$ cat src/rtl/rv_data_mem.sv
// Byte-addressable 32-bit data memory for an RV32 core.
// One request in flight at a time: IDLE accepts, WAIT models extra read
// latency, RESP issues a single-cycle response strobe.
module rv_data_mem #(
    parameter int ADDR_WIDTH   = 7,
    parameter int READ_LATENCY = 1
) (
    input  logic        clk,
    input  logic        reset,
    input  logic        req_valid,
    output logic        req_ready,
    input  logic        req_we,
    input  logic [1:0]  req_size,
    input  logic        req_unsigned,
    input  logic [31:0] req_addr,
    input  logic [31:0] req_wdata,
    output logic        rsp_valid,
    output logic [31:0] rsp_rdata,
    output logic        rsp_err
);

    localparam int DEPTH = 2 ** ADDR_WIDTH;
    // Address bits above the byte span must all be zero for a legal request.
    localparam logic [31:0] HI_MASK = ~((32'd1 << (ADDR_WIDTH + 2)) - 32'd1);
    // WAIT lasts WAIT_INIT+1 cycles, i.e. READ_LATENCY-1.
    localparam logic [1:0] WAIT_INIT = (READ_LATENCY > 1) ? 2'(READ_LATENCY - 2) : 2'd0;

    typedef enum logic [1:0] {
        ST_IDLE = 2'd0,
        ST_WAIT = 2'd1,
        ST_RESP = 2'd2
    } state_t;

    state_t     state_q, state_d;
    logic [1:0] cnt_q, cnt_d;
    logic       err_q, err_d;
    logic       load_q, load_d;
    logic [1:0] size_q, size_d;
    logic [1:0] lane_q, lane_d;
    logic       uns_q, uns_d;

    logic                  accept;
    logic                  req_err;
    logic                  mem_we;
    logic                  rd_en;
    logic [ADDR_WIDTH-1:0] word_idx;
    logic [1:0]            lane;
    logic [3:0]            byte_en;
    logic [31:0]           wr_word;
    logic [31:0]           rd_word;
    logic [31:0]           rd_shift;
    logic [31:0]           ext_data;

    // Request decode: word index, lane, legality, lane enables and replicated store data
    always_comb begin
        word_idx = req_addr[ADDR_WIDTH+1:2];
        lane     = req_addr[1:0];
        req_err  = (req_size == 2'b11)
                || ((req_size == 2'b01) && req_addr[0])
                || ((req_size == 2'b10) && (lane != 2'b00))
                || ((req_addr & HI_MASK) != 32'd0);
        accept   = req_valid && req_ready;
        mem_we   = accept && req_we && !req_err;
        rd_en    = accept && !req_we && !req_err;
        case (req_size)
            2'b00: begin
                byte_en = 4'b0001 << lane;
                wr_word = {4{req_wdata[7:0]}};
            end
            2'b01: begin
                byte_en = lane[1] ? 4'b1100 : 4'b0011;
                wr_word = {2{req_wdata[15:0]}};
            end
            default: begin
                byte_en = 4'b1111;
                wr_word = req_wdata;
            end
        endcase
    end

    // One narrow RAM per byte lane so each lane has its own write enable.
    // Contents are deliberately not reset.
    for (genvar gi = 0; gi < 4; gi++) begin : g_lane
        logic [7:0] mem_lane [DEPTH];
        logic [7:0] rd_lane_q;

        // Lane write on store acceptance; registered snapshot on load acceptance
        always_ff @(posedge clk) begin
            if (mem_we && byte_en[gi]) begin
                mem_lane[word_idx] <= wr_word[gi*8 +: 8];
            end
            if (rd_en) begin
                rd_lane_q <= mem_lane[word_idx];
            end
        end

        assign rd_word[gi*8 +: 8] = rd_lane_q;
    end

    // State register plus the request attributes carried to the response
    always_ff @(posedge clk) begin
        if (reset) begin
            state_q <= ST_IDLE;
            cnt_q   <= 2'd0;
            err_q   <= 1'b0;
            load_q  <= 1'b0;
            size_q  <= 2'd0;
            lane_q  <= 2'd0;
            uns_q   <= 1'b0;
        end else begin
            state_q <= state_d;
            cnt_q   <= cnt_d;
            err_q   <= err_d;
            load_q  <= load_d;
            size_q  <= size_d;
            lane_q  <= lane_d;
            uns_q   <= uns_d;
        end
    end

    // Next-state logic: IDLE -> (WAIT) -> RESP -> IDLE
    always_comb begin
        state_d = state_q;
        cnt_d   = cnt_q;
        err_d   = err_q;
        load_d  = load_q;
        size_d  = size_q;
        lane_d  = lane_q;
        uns_d   = uns_q;
        case (state_q)
            ST_IDLE: begin
                if (accept) begin
                    err_d  = req_err;
                    load_d = !req_we && !req_err;
                    size_d = req_size;
                    lane_d = lane;
                    uns_d  = req_unsigned;
                    if (!req_we && !req_err && (READ_LATENCY > 1)) begin
                        state_d = ST_WAIT;
                        cnt_d   = WAIT_INIT;
                    end else begin
                        state_d = ST_RESP;
                    end
                end
            end
            ST_WAIT: begin
                if (cnt_q == 2'd0) begin
                    state_d = ST_RESP;
                end else begin
                    cnt_d = cnt_q - 2'd1;
                end
            end
            ST_RESP: begin
                state_d = ST_IDLE;
            end
            default: begin
                state_d = ST_IDLE;
            end
        endcase
    end

    // Load extraction: shift addressed lane(s) down, then sign/zero extend
    always_comb begin
        rd_shift = rd_word >> {lane_q, 3'b000};
        case (size_q)
            2'b00:   ext_data = uns_q ? {24'd0, rd_shift[7:0]}
                                      : {{24{rd_shift[7]}}, rd_shift[7:0]};
            2'b01:   ext_data = uns_q ? {16'd0, rd_shift[15:0]}
                                      : {{16{rd_shift[15]}}, rd_shift[15:0]};
            default: ext_data = rd_word;
        endcase
    end

    // Outputs decoded from state; response fields forced to zero outside RESP
    always_comb begin
        req_ready = (state_q == ST_IDLE) && !reset;
        rsp_valid = (state_q == ST_RESP);
        rsp_err   = rsp_valid && err_q;
        rsp_rdata = (rsp_valid && load_q) ? ext_data : 32'd0;
    end

endmodule

$ cat config.mk
export PLATFORM = asap7
export DESIGN_NAME = rv_data_mem
export DESIGN_NICKNAME = d
export VERILOG_FILES = /design/src/rtl/rv_data_mem.sv
export SDC_FILE = /design/constraint.sdc
export NUM_CORES = 2
export LEC_CHECK = 0
export BUFFER_PORTS_ARGS = -buffer_cell BUFx4_ASAP7_75t_R
export CAP_MARGIN = 25
export CORE_ASPECT_RATIO = 1.2
export CORE_MARGIN = 1
export CORE_UTILIZATION = 30
export CORNER = BC
export CTS_BUF_LIST = BUFx4_ASAP7_75t_R
export DETAILED_ROUTE_END_ITERATION = 6
export GPL_ROUTABILITY_DRIVEN = 0
export PLACE_DENSITY = 0.57
export SKIP_LAST_GASP = 1
export SYNTH_ARGS = -nofsm -noshare
export SYNTH_HDL_FRONTEND = slang
export SYNTH_SLANG_ARGS = --single-unit
$ cat constraint.sdc
# times in ps, capacitances in fF
create_clock -name clk -period 435 [get_ports clk]
set_clock_uncertainty 10 [all_clocks]
set_input_delay 65.25 -clock clk [delete_from_list [all_inputs] [get_ports clk]]
set_output_delay 65.25 -clock clk [all_outputs]
set_load 1 [all_outputs]
After elaboration in Yosys (flattened, before gate mapping):

Memory sizes are Yosys's and may differ from the RTL's. A register that Yosys moved wholly into a read port is not among the register bits.
Cells that the tools add are included.

* $add $sub $neg: 1
* multiply operators: 0
* div/mod/pow operators: 0
* $lt $le $gt $ge: 0
* eq/ne operators: 8
* shift-type cells: 2
* mux-type cells: 18
* bitwise logic cells: 1
* reduce and logical (&&, ||, !) cells: 30

Operators by type and width (count)
* case mux 32 bit (2 select lines): 2
* 2-to-1 mux 32 bit: 3
* nonzero test 32 bit: 1
* >> shifter 32 x 5 -> 16 bit: 1
* logical AND 1 bit: 15
* logical NOT 2 bit: 4
* 2-to-1 mux 1 bit: 8
* case mux 4 bit (2 select lines): 1
* equality test 2 x 1 -> 1 bit, second input constant: 3
* equality test 2 bit, second input constant: 3
* AND reduction 2 bit: 3
* 2-to-1 mux 2 bit: 2
* 2-to-1 mux 4 bit: 1
* inequality test 2 bit, second input constant: 2
* case mux 2 bit (2 select lines): 1
* << shifter 1 x 2 -> 4 bit, first input constant: 1
* logical NOT 1 bit: 3
* logical OR 1 bit: 3
* nonzero test 2 bit: 1
* subtractor 2 x 1 -> 2 bit, second input constant: 1
* NOT 1 bit: 1

* register bits: 11
* latch bits: 0
* memory bits (writable): 4096
* ROM bits: 0
* output and inout port bits: 35
* word-level logic and storage cells: 71
* memories kept: 4

Memory list
* g_lane[0].mem_lane: depth 128, width 8, rd ports 1, clocked after memory_dff 1, write ports 1, RTL line 84 `logic [7:0] mem_lane [DEPTH];`
* g_lane[1].mem_lane: depth 128, width 8, rd ports 1, clocked after memory_dff 1, write ports 1, RTL line 84
* g_lane[2].mem_lane: depth 128, width 8, rd ports 1, clocked after memory_dff 1, write ports 1, RTL line 84
* g_lane[3].mem_lane: depth 128, width 8, rd ports 1, clocked after memory_dff 1, write ports 1, RTL line 84

Logic depth before layout (Yosys ltp):

* depth in word-level cells: 10
* mapped depth: 13

Least setup slack after synthesis:

OpenSTA, ideal clock, no wires.

* path type: input port to flip-flop
* from: input port req_addr[30]
* to: memory g_lane[3].mem_lane[64][6]
* library setup time: 15.1 ps
* data arrival time: 314.7 ps
* path slack: 95.2 ps
* cell stages on the path: 12
* cells stage by stage: OR4x1 > OR5x1 > OR5x1 > NOR2x2 > NAND2x2 > BUFx6f > BUFx3 > OR3x1 > BUFx3 > BUFx4f > NAND2x1 > OA21x2

* word-level cells in the longest chain between the ends: 7

Ends and longest elaborated chain
* start, declared: RTL line 15 `input logic [31:0] req_addr,`
* nonzero test 32 bit: RTL line 61 `|| ((req_addr & HI_MASK) != 32'd0);`
* logical OR 1 bit: RTL line 61
* logical NOT 1 bit
* logical AND 1 bit: RTL line 63 `mem_we = accept && req_we && !req_err;`
* logical AND 1 bit: RTL line 89 `if (mem_we && byte_en[gi]) begin`
* 2-to-1 mux 1 bit: RTL line 89
* 2-to-1 mux 1 bit (not written as such): RTL line 90 `mem_lane[word_idx] <= wr_word[gi*8 +: 8];`
* end, declared: RTL line 84

No other way between the ends.

Worst setup path in the final report:

* from: register g_lane[0].rd_lane_q[7] (read register of g_lane[0].mem_lane)
* to: output port rsp_rdata[29]

* word-level cells in the longest chain between the ends: 4

Ends and longest elaborated chain
* start, declared: RTL line 85 `logic [7:0] rd_lane_q;`
* >> shifter 32 x 5 -> 16 bit (*): RTL line 164 `rd_shift = rd_word >> {lane_q, 3'b000};`
* 2-to-1 mux 32 bit, on equally long branches: RTL line 168, 166
* case mux 32 bit (2 select lines) (*): RTL line 165 `case (size_q)`
* 2-to-1 mux 32 bit (*): RTL line 179 `rsp_rdata = (rsp_valid && load_q) ? ext_data : 32'd0;`
* end, declared: RTL line 18 `output logic [31:0] rsp_rdata,`

Mark *: on every way between the ends. The rest lies on a longest branch, timed or not.

==> impl_summary.log <==
INFO  metric place.detailed.hpwl = approximately 60000 µm
INFO  metric grt_first_pass_wirelength = about 120000 µm
INFO  metric reg2reg_slack = ~28 ps
INFO  metric rsz0062_at_grt = true
INFO  metric fin_nets = 20560
INFO  metric ant_nets = 0
INFO  metric minimum_period_implied_by_the_final_worst_setup_slack = ~420 ps
INFO  metric wl = ~88000 µm
INFO  metric final_core_utilization = 31.50%
INFO  metric total_congestion_overflow_after_global_routing = 0
INFO  metric leakage = 2090 nW
INFO  metric r2r_end = g_lane[1].mem_lane[83][2]
INFO  metric count_of_vias_placed_by_the_detailed_router = between 200k and 250k
INFO  metric clock_path_buffers = 4
INFO  metric max_freq = between 2000 and 2500 MHz
INFO  metric vdd_drop_max = between 3000 and 4000 µV
INFO  metric total_cts_buffers = ~700
INFO  metric drv_cap = 0
INFO  metric path_max_fanout = 8
INFO  metric drtPass1Iterations = 4
INFO  metric placement.cell_area = between 2000 and 3000 µm²
INFO  metric max_slew_violations = 0
INFO  metric synth_largest_type_area_fraction = 43.36%
INFO  metric synthCells = 20390
INFO  metric io_buffer_count = around 110
INFO  metric grt_start_max_net_pins = 90
INFO  metric boundaryPins = 106
INFO  metric setup.worst_path.start_class = register
INFO  metric start_util = between 30% and 40%
INFO  metric routedWlPerCell = 3.969 µm
INFO  metric proportion_of_layout_cells_with_a_drive_suffix_above_1 = between 40% and 50%
INFO  metric num_antenna_cells = 0
INFO  metric cp-end-kind = output port
INFO  metric number_of_h_tree_levels = 6
INFO  metric synth-warning-count = 1
INFO  metric drc_violation_total_after_the_first_tritonroute_iteration = between 4000 and 5000
INFO  metric report.final.hold_viol_count = 0
INFO  metric worst-r2r-cell-count = 10
INFO  metric vias_per_cell = 9.076
INFO  metric worst_slew_pin_slew = around 270 ps
INFO  metric die_w = 89.90 µm
INFO  metric ys_seq_area_share = a little over two fifths
INFO  metric run_status = finished, final reports clean
INFO  metric post-place-ws = -23.23 ps
INFO  metric detail_route.drc_violations = 0
INFO  metric fp.dieH = about 110 µm
INFO  metric clkSlewWorstSetupHoldPaths = 14 ps
INFO  metric clockRootBuffer = BUFx4
INFO  metric critical_path_required = 360 ps
INFO  metric finalSetupViolations = 0
INFO  metric worstHoldPathType = input port to register
INFO  metric avg_cell_area_syn = roughly 0.14 µm²
INFO  metric period_share = 97.57%
INFO  metric synth_area_leaders = DFFHQNx1, OA21x2, NAND2x1
INFO  metric syn_nets = 20460
INFO  metric first_global_vias = approximately 170k
INFO  metric cts_sinks = 4136
INFO  metric total_of_flip_flops_plus_latches_after_synthesis = between 4000 and 5000
INFO  metric synthDominantAreaCellType = DFFHQNx1
INFO  metric final.setup.worst_slack = around 11 ps
INFO  metric worst_slew_margin_rel = 15.75%
INFO  metric coreArea = around 9300 µm²
INFO  metric groute.usage.overall = a little over a tenth
INFO  metric arrival_time_at_the_worst_endpoint = around 350 ps
INFO  metric syn_to_final_growth = 4.779%
INFO  metric start_to_end_type_of_the_worst_setup_path = register to output port
INFO  metric synth_area = 2782 µm²
INFO  metric num_rows = between 300 and 400
INFO  metric tritoncts = done
INFO  metric fin_area = 2915 µm²
INFO  metric insertion_delay = roughly 140 ps
INFO  metric ys_types = 40
INFO  metric hold-worst-slack = ~34 ps
INFO  metric powerDensity = between 9000 and 10000 nW/µm²
INFO  metric reg2reg_from = state_q[1]
INFO  metric cp-startpoint = g_lane[0].rd_lane_q[7]
INFO  metric area_of_the_die = ~9700 µm²
INFO  metric worst_setup_path_endpoint = rsp_rdata[29]
## state kept, by name, summed over array words and instances, names as in the netlist
register	flops
size_q	2
load_q	1
g_lane.rd_lane_q	32
err_q	1
g_lane.mem_lane	4096
lane_q	2
state_q	1
uns_q	1
## critical path, stage by stage (launching register included)
cell and delay, ps:
DFFHQNx2 60, INVx1 12, AO21x1 18, AO21x1 17, AND3x1 14, AO21x2 22
AND3x4 25, OA21x2 20, BUFx6f 12
## where the power goes
part           switching (mW)  internal [mW]
registers             0.00210           14.3
logic                    1.65           1.05
clock network            5.49           5.47
total                    7.14           20.8
## synthesized netlist by cell type, drive strengths merged
| master | n |
|---|---|
| NOR2 | 70 |
| AO222 | 15 |
| AND5 | 5 |
| OR2 | 78 |
| AO221 | 239 |
| OA21 | 4254 |
| AND4 | 27 |
| AOI211 | 9 |
| OA211 | 562 |
| OAI22 | 448 |
| OAI21 | 59 |
| INV | 738 |
| NAND2 | 4601 |
| AOI221 | 7 |
| OA33 | 28 |
| AOI22 | 30 |
| OA31 | 6 |
| NAND3 | 2 |
| OA222 | 245 |
| AO32 | 47 |
| OR4 | 442 |
| AND3 | 29 |
| AOI21 | 51 |
| OA22 | 444 |
| AND2 | 425 |
| AO33 | 26 |
| OA221 | 8 |
| AO21 | 499 |
| AO31 | 4 |
| BUF | 2386 |
| OR3 | 359 |
| OR5 | 54 |
| DFFHQN | 4136 |
| AO22 | 51 |
| AO211 | 2 |
## what timing repair did
| item | in CTS | in global routing |
|---|---|---|
| cloned | 6 | 0 |
| endpoints found under the setup margin | 32 | 30 |
| endpoints found under the hold margin | 1480 | 0 |
| setup buffers | 8 | 4 |
| gates resized for setup | 94 | 15 |
| pin swaps | 42 | 26 |
| hold buffers | 181 | 0 |
## worst min-delay path by stage
stage | start | endpoint | slack [ps] | cells past startpoint
floorplan | g_lane[0].rd_lane_q[3] | g_lane[0].rd_lane_q[3] | 27 | 1
global placement | g_lane[2].mem_lane[82][1] | g_lane[2].mem_lane[82][1] | 34 | 2
detailed placement | g_lane[1].mem_lane[18][5] | g_lane[1].mem_lane[18][5] | 34 | 2
CTS | req_wdata[13] | g_lane[1].mem_lane[124][5] | 0.7 | 7
global route | req_wdata[8] | g_lane[1].mem_lane[22][0] | 8 | 5
finish | req_wdata[24] | g_lane[3].mem_lane[116][0] | 34 | 5
## area by class of cell
class | count | area, µm²
fillers | 40660 | 6337
clock buffers | 989 | 100.9
clock inverters | 133 | 9.069
well taps | 1368 | 39.89
flip-flops and latches | 4136 | 1206
inverters | 738 | 32.44
repair buffers | 1781 | 182.2
multi-input cells | 13130 | 1344
## per-layer routing
metal / global-route usage (%) / routed length [µm]
M7: 0 / 0
M5: 1.787 / 2269
M3: 21.56 / 42760
M4: 3.771 / 10870
M2: 23.73 / 32480
M6: 0 / 20
## cell usage in the layout (no fill, tap or decap), types with 7 or more instances in the layout
master / Yosys / layout
OA33x2: 28 / 28
AO22x1: 51 / 51
OR3x1: 359 / 356
AO32x1: 47 / 47
BUFx2: 1495 / 181
AO21x2: 0 / 25
AO21x1: 499 / 474
OAI22x1: 448 / 448
OA22x2: 444 / 444
AOI211x1: 9 / 9
OR4x1: 442 / 442
INVx1: 738 / 730
OR2x2: 78 / 76
AO222x2: 15 / 15
OAI21x1: 59 / 59
AND2x2: 425 / 422
OA21x2: 4254 / 4254
AND4x1: 27 / 26
OA222x2: 245 / 245
NOR2x1: 68 / 65
BUFx6f: 201 / 464
BUFx3: 553 / 1056
AND3x1: 29 / 28
NAND2x1: 4595 / 4564
OR5x1: 54 / 54
OA211x2: 562 / 562
AOI22x1: 30 / 30
INVx4: 0 / 18
AO33x2: 26 / 26
AOI221x1: 7 / 7
BUFx4: 0 / 1062
INVx3: 0 / 21
DFFHQNx1: 4136 / 4131
INVx2: 0 / 95
NAND2x2: 6 / 37
AOI21x1: 51 / 51
OA221x2: 8 / 8
AO221x1: 239 / 239
## stage by stage
| step | cells | TNS (ps) | power, mW |
|---|---|---|---|
| after global routing | 22270 | -402.5 | 28.50 |
| after CTS | 22270 | -564.7 | 27.92 |
| after detailed placement | 20960 | -404.3 | 17.39 |
| after global placement | 20960 | -561.3 | 17.39 |
| after floorplan | 20390 | 0 | 16.60 |
| final | 22270 | 0 | 27.93 |
## kinds of logic (layout without fill, tap and decap cells)
family                 Yosys count  count (layout)  synth area share [%]
AO/OA/AOI/OAI                 7034            7034                 28.71
buffers and inverters         3124            3641                 8.446
AND/OR/NAND/NOR               6092            6093                 19.49
flip-flops                    4136            4136                 43.36
Note: power is estimated with default switching activity, not from simulation.
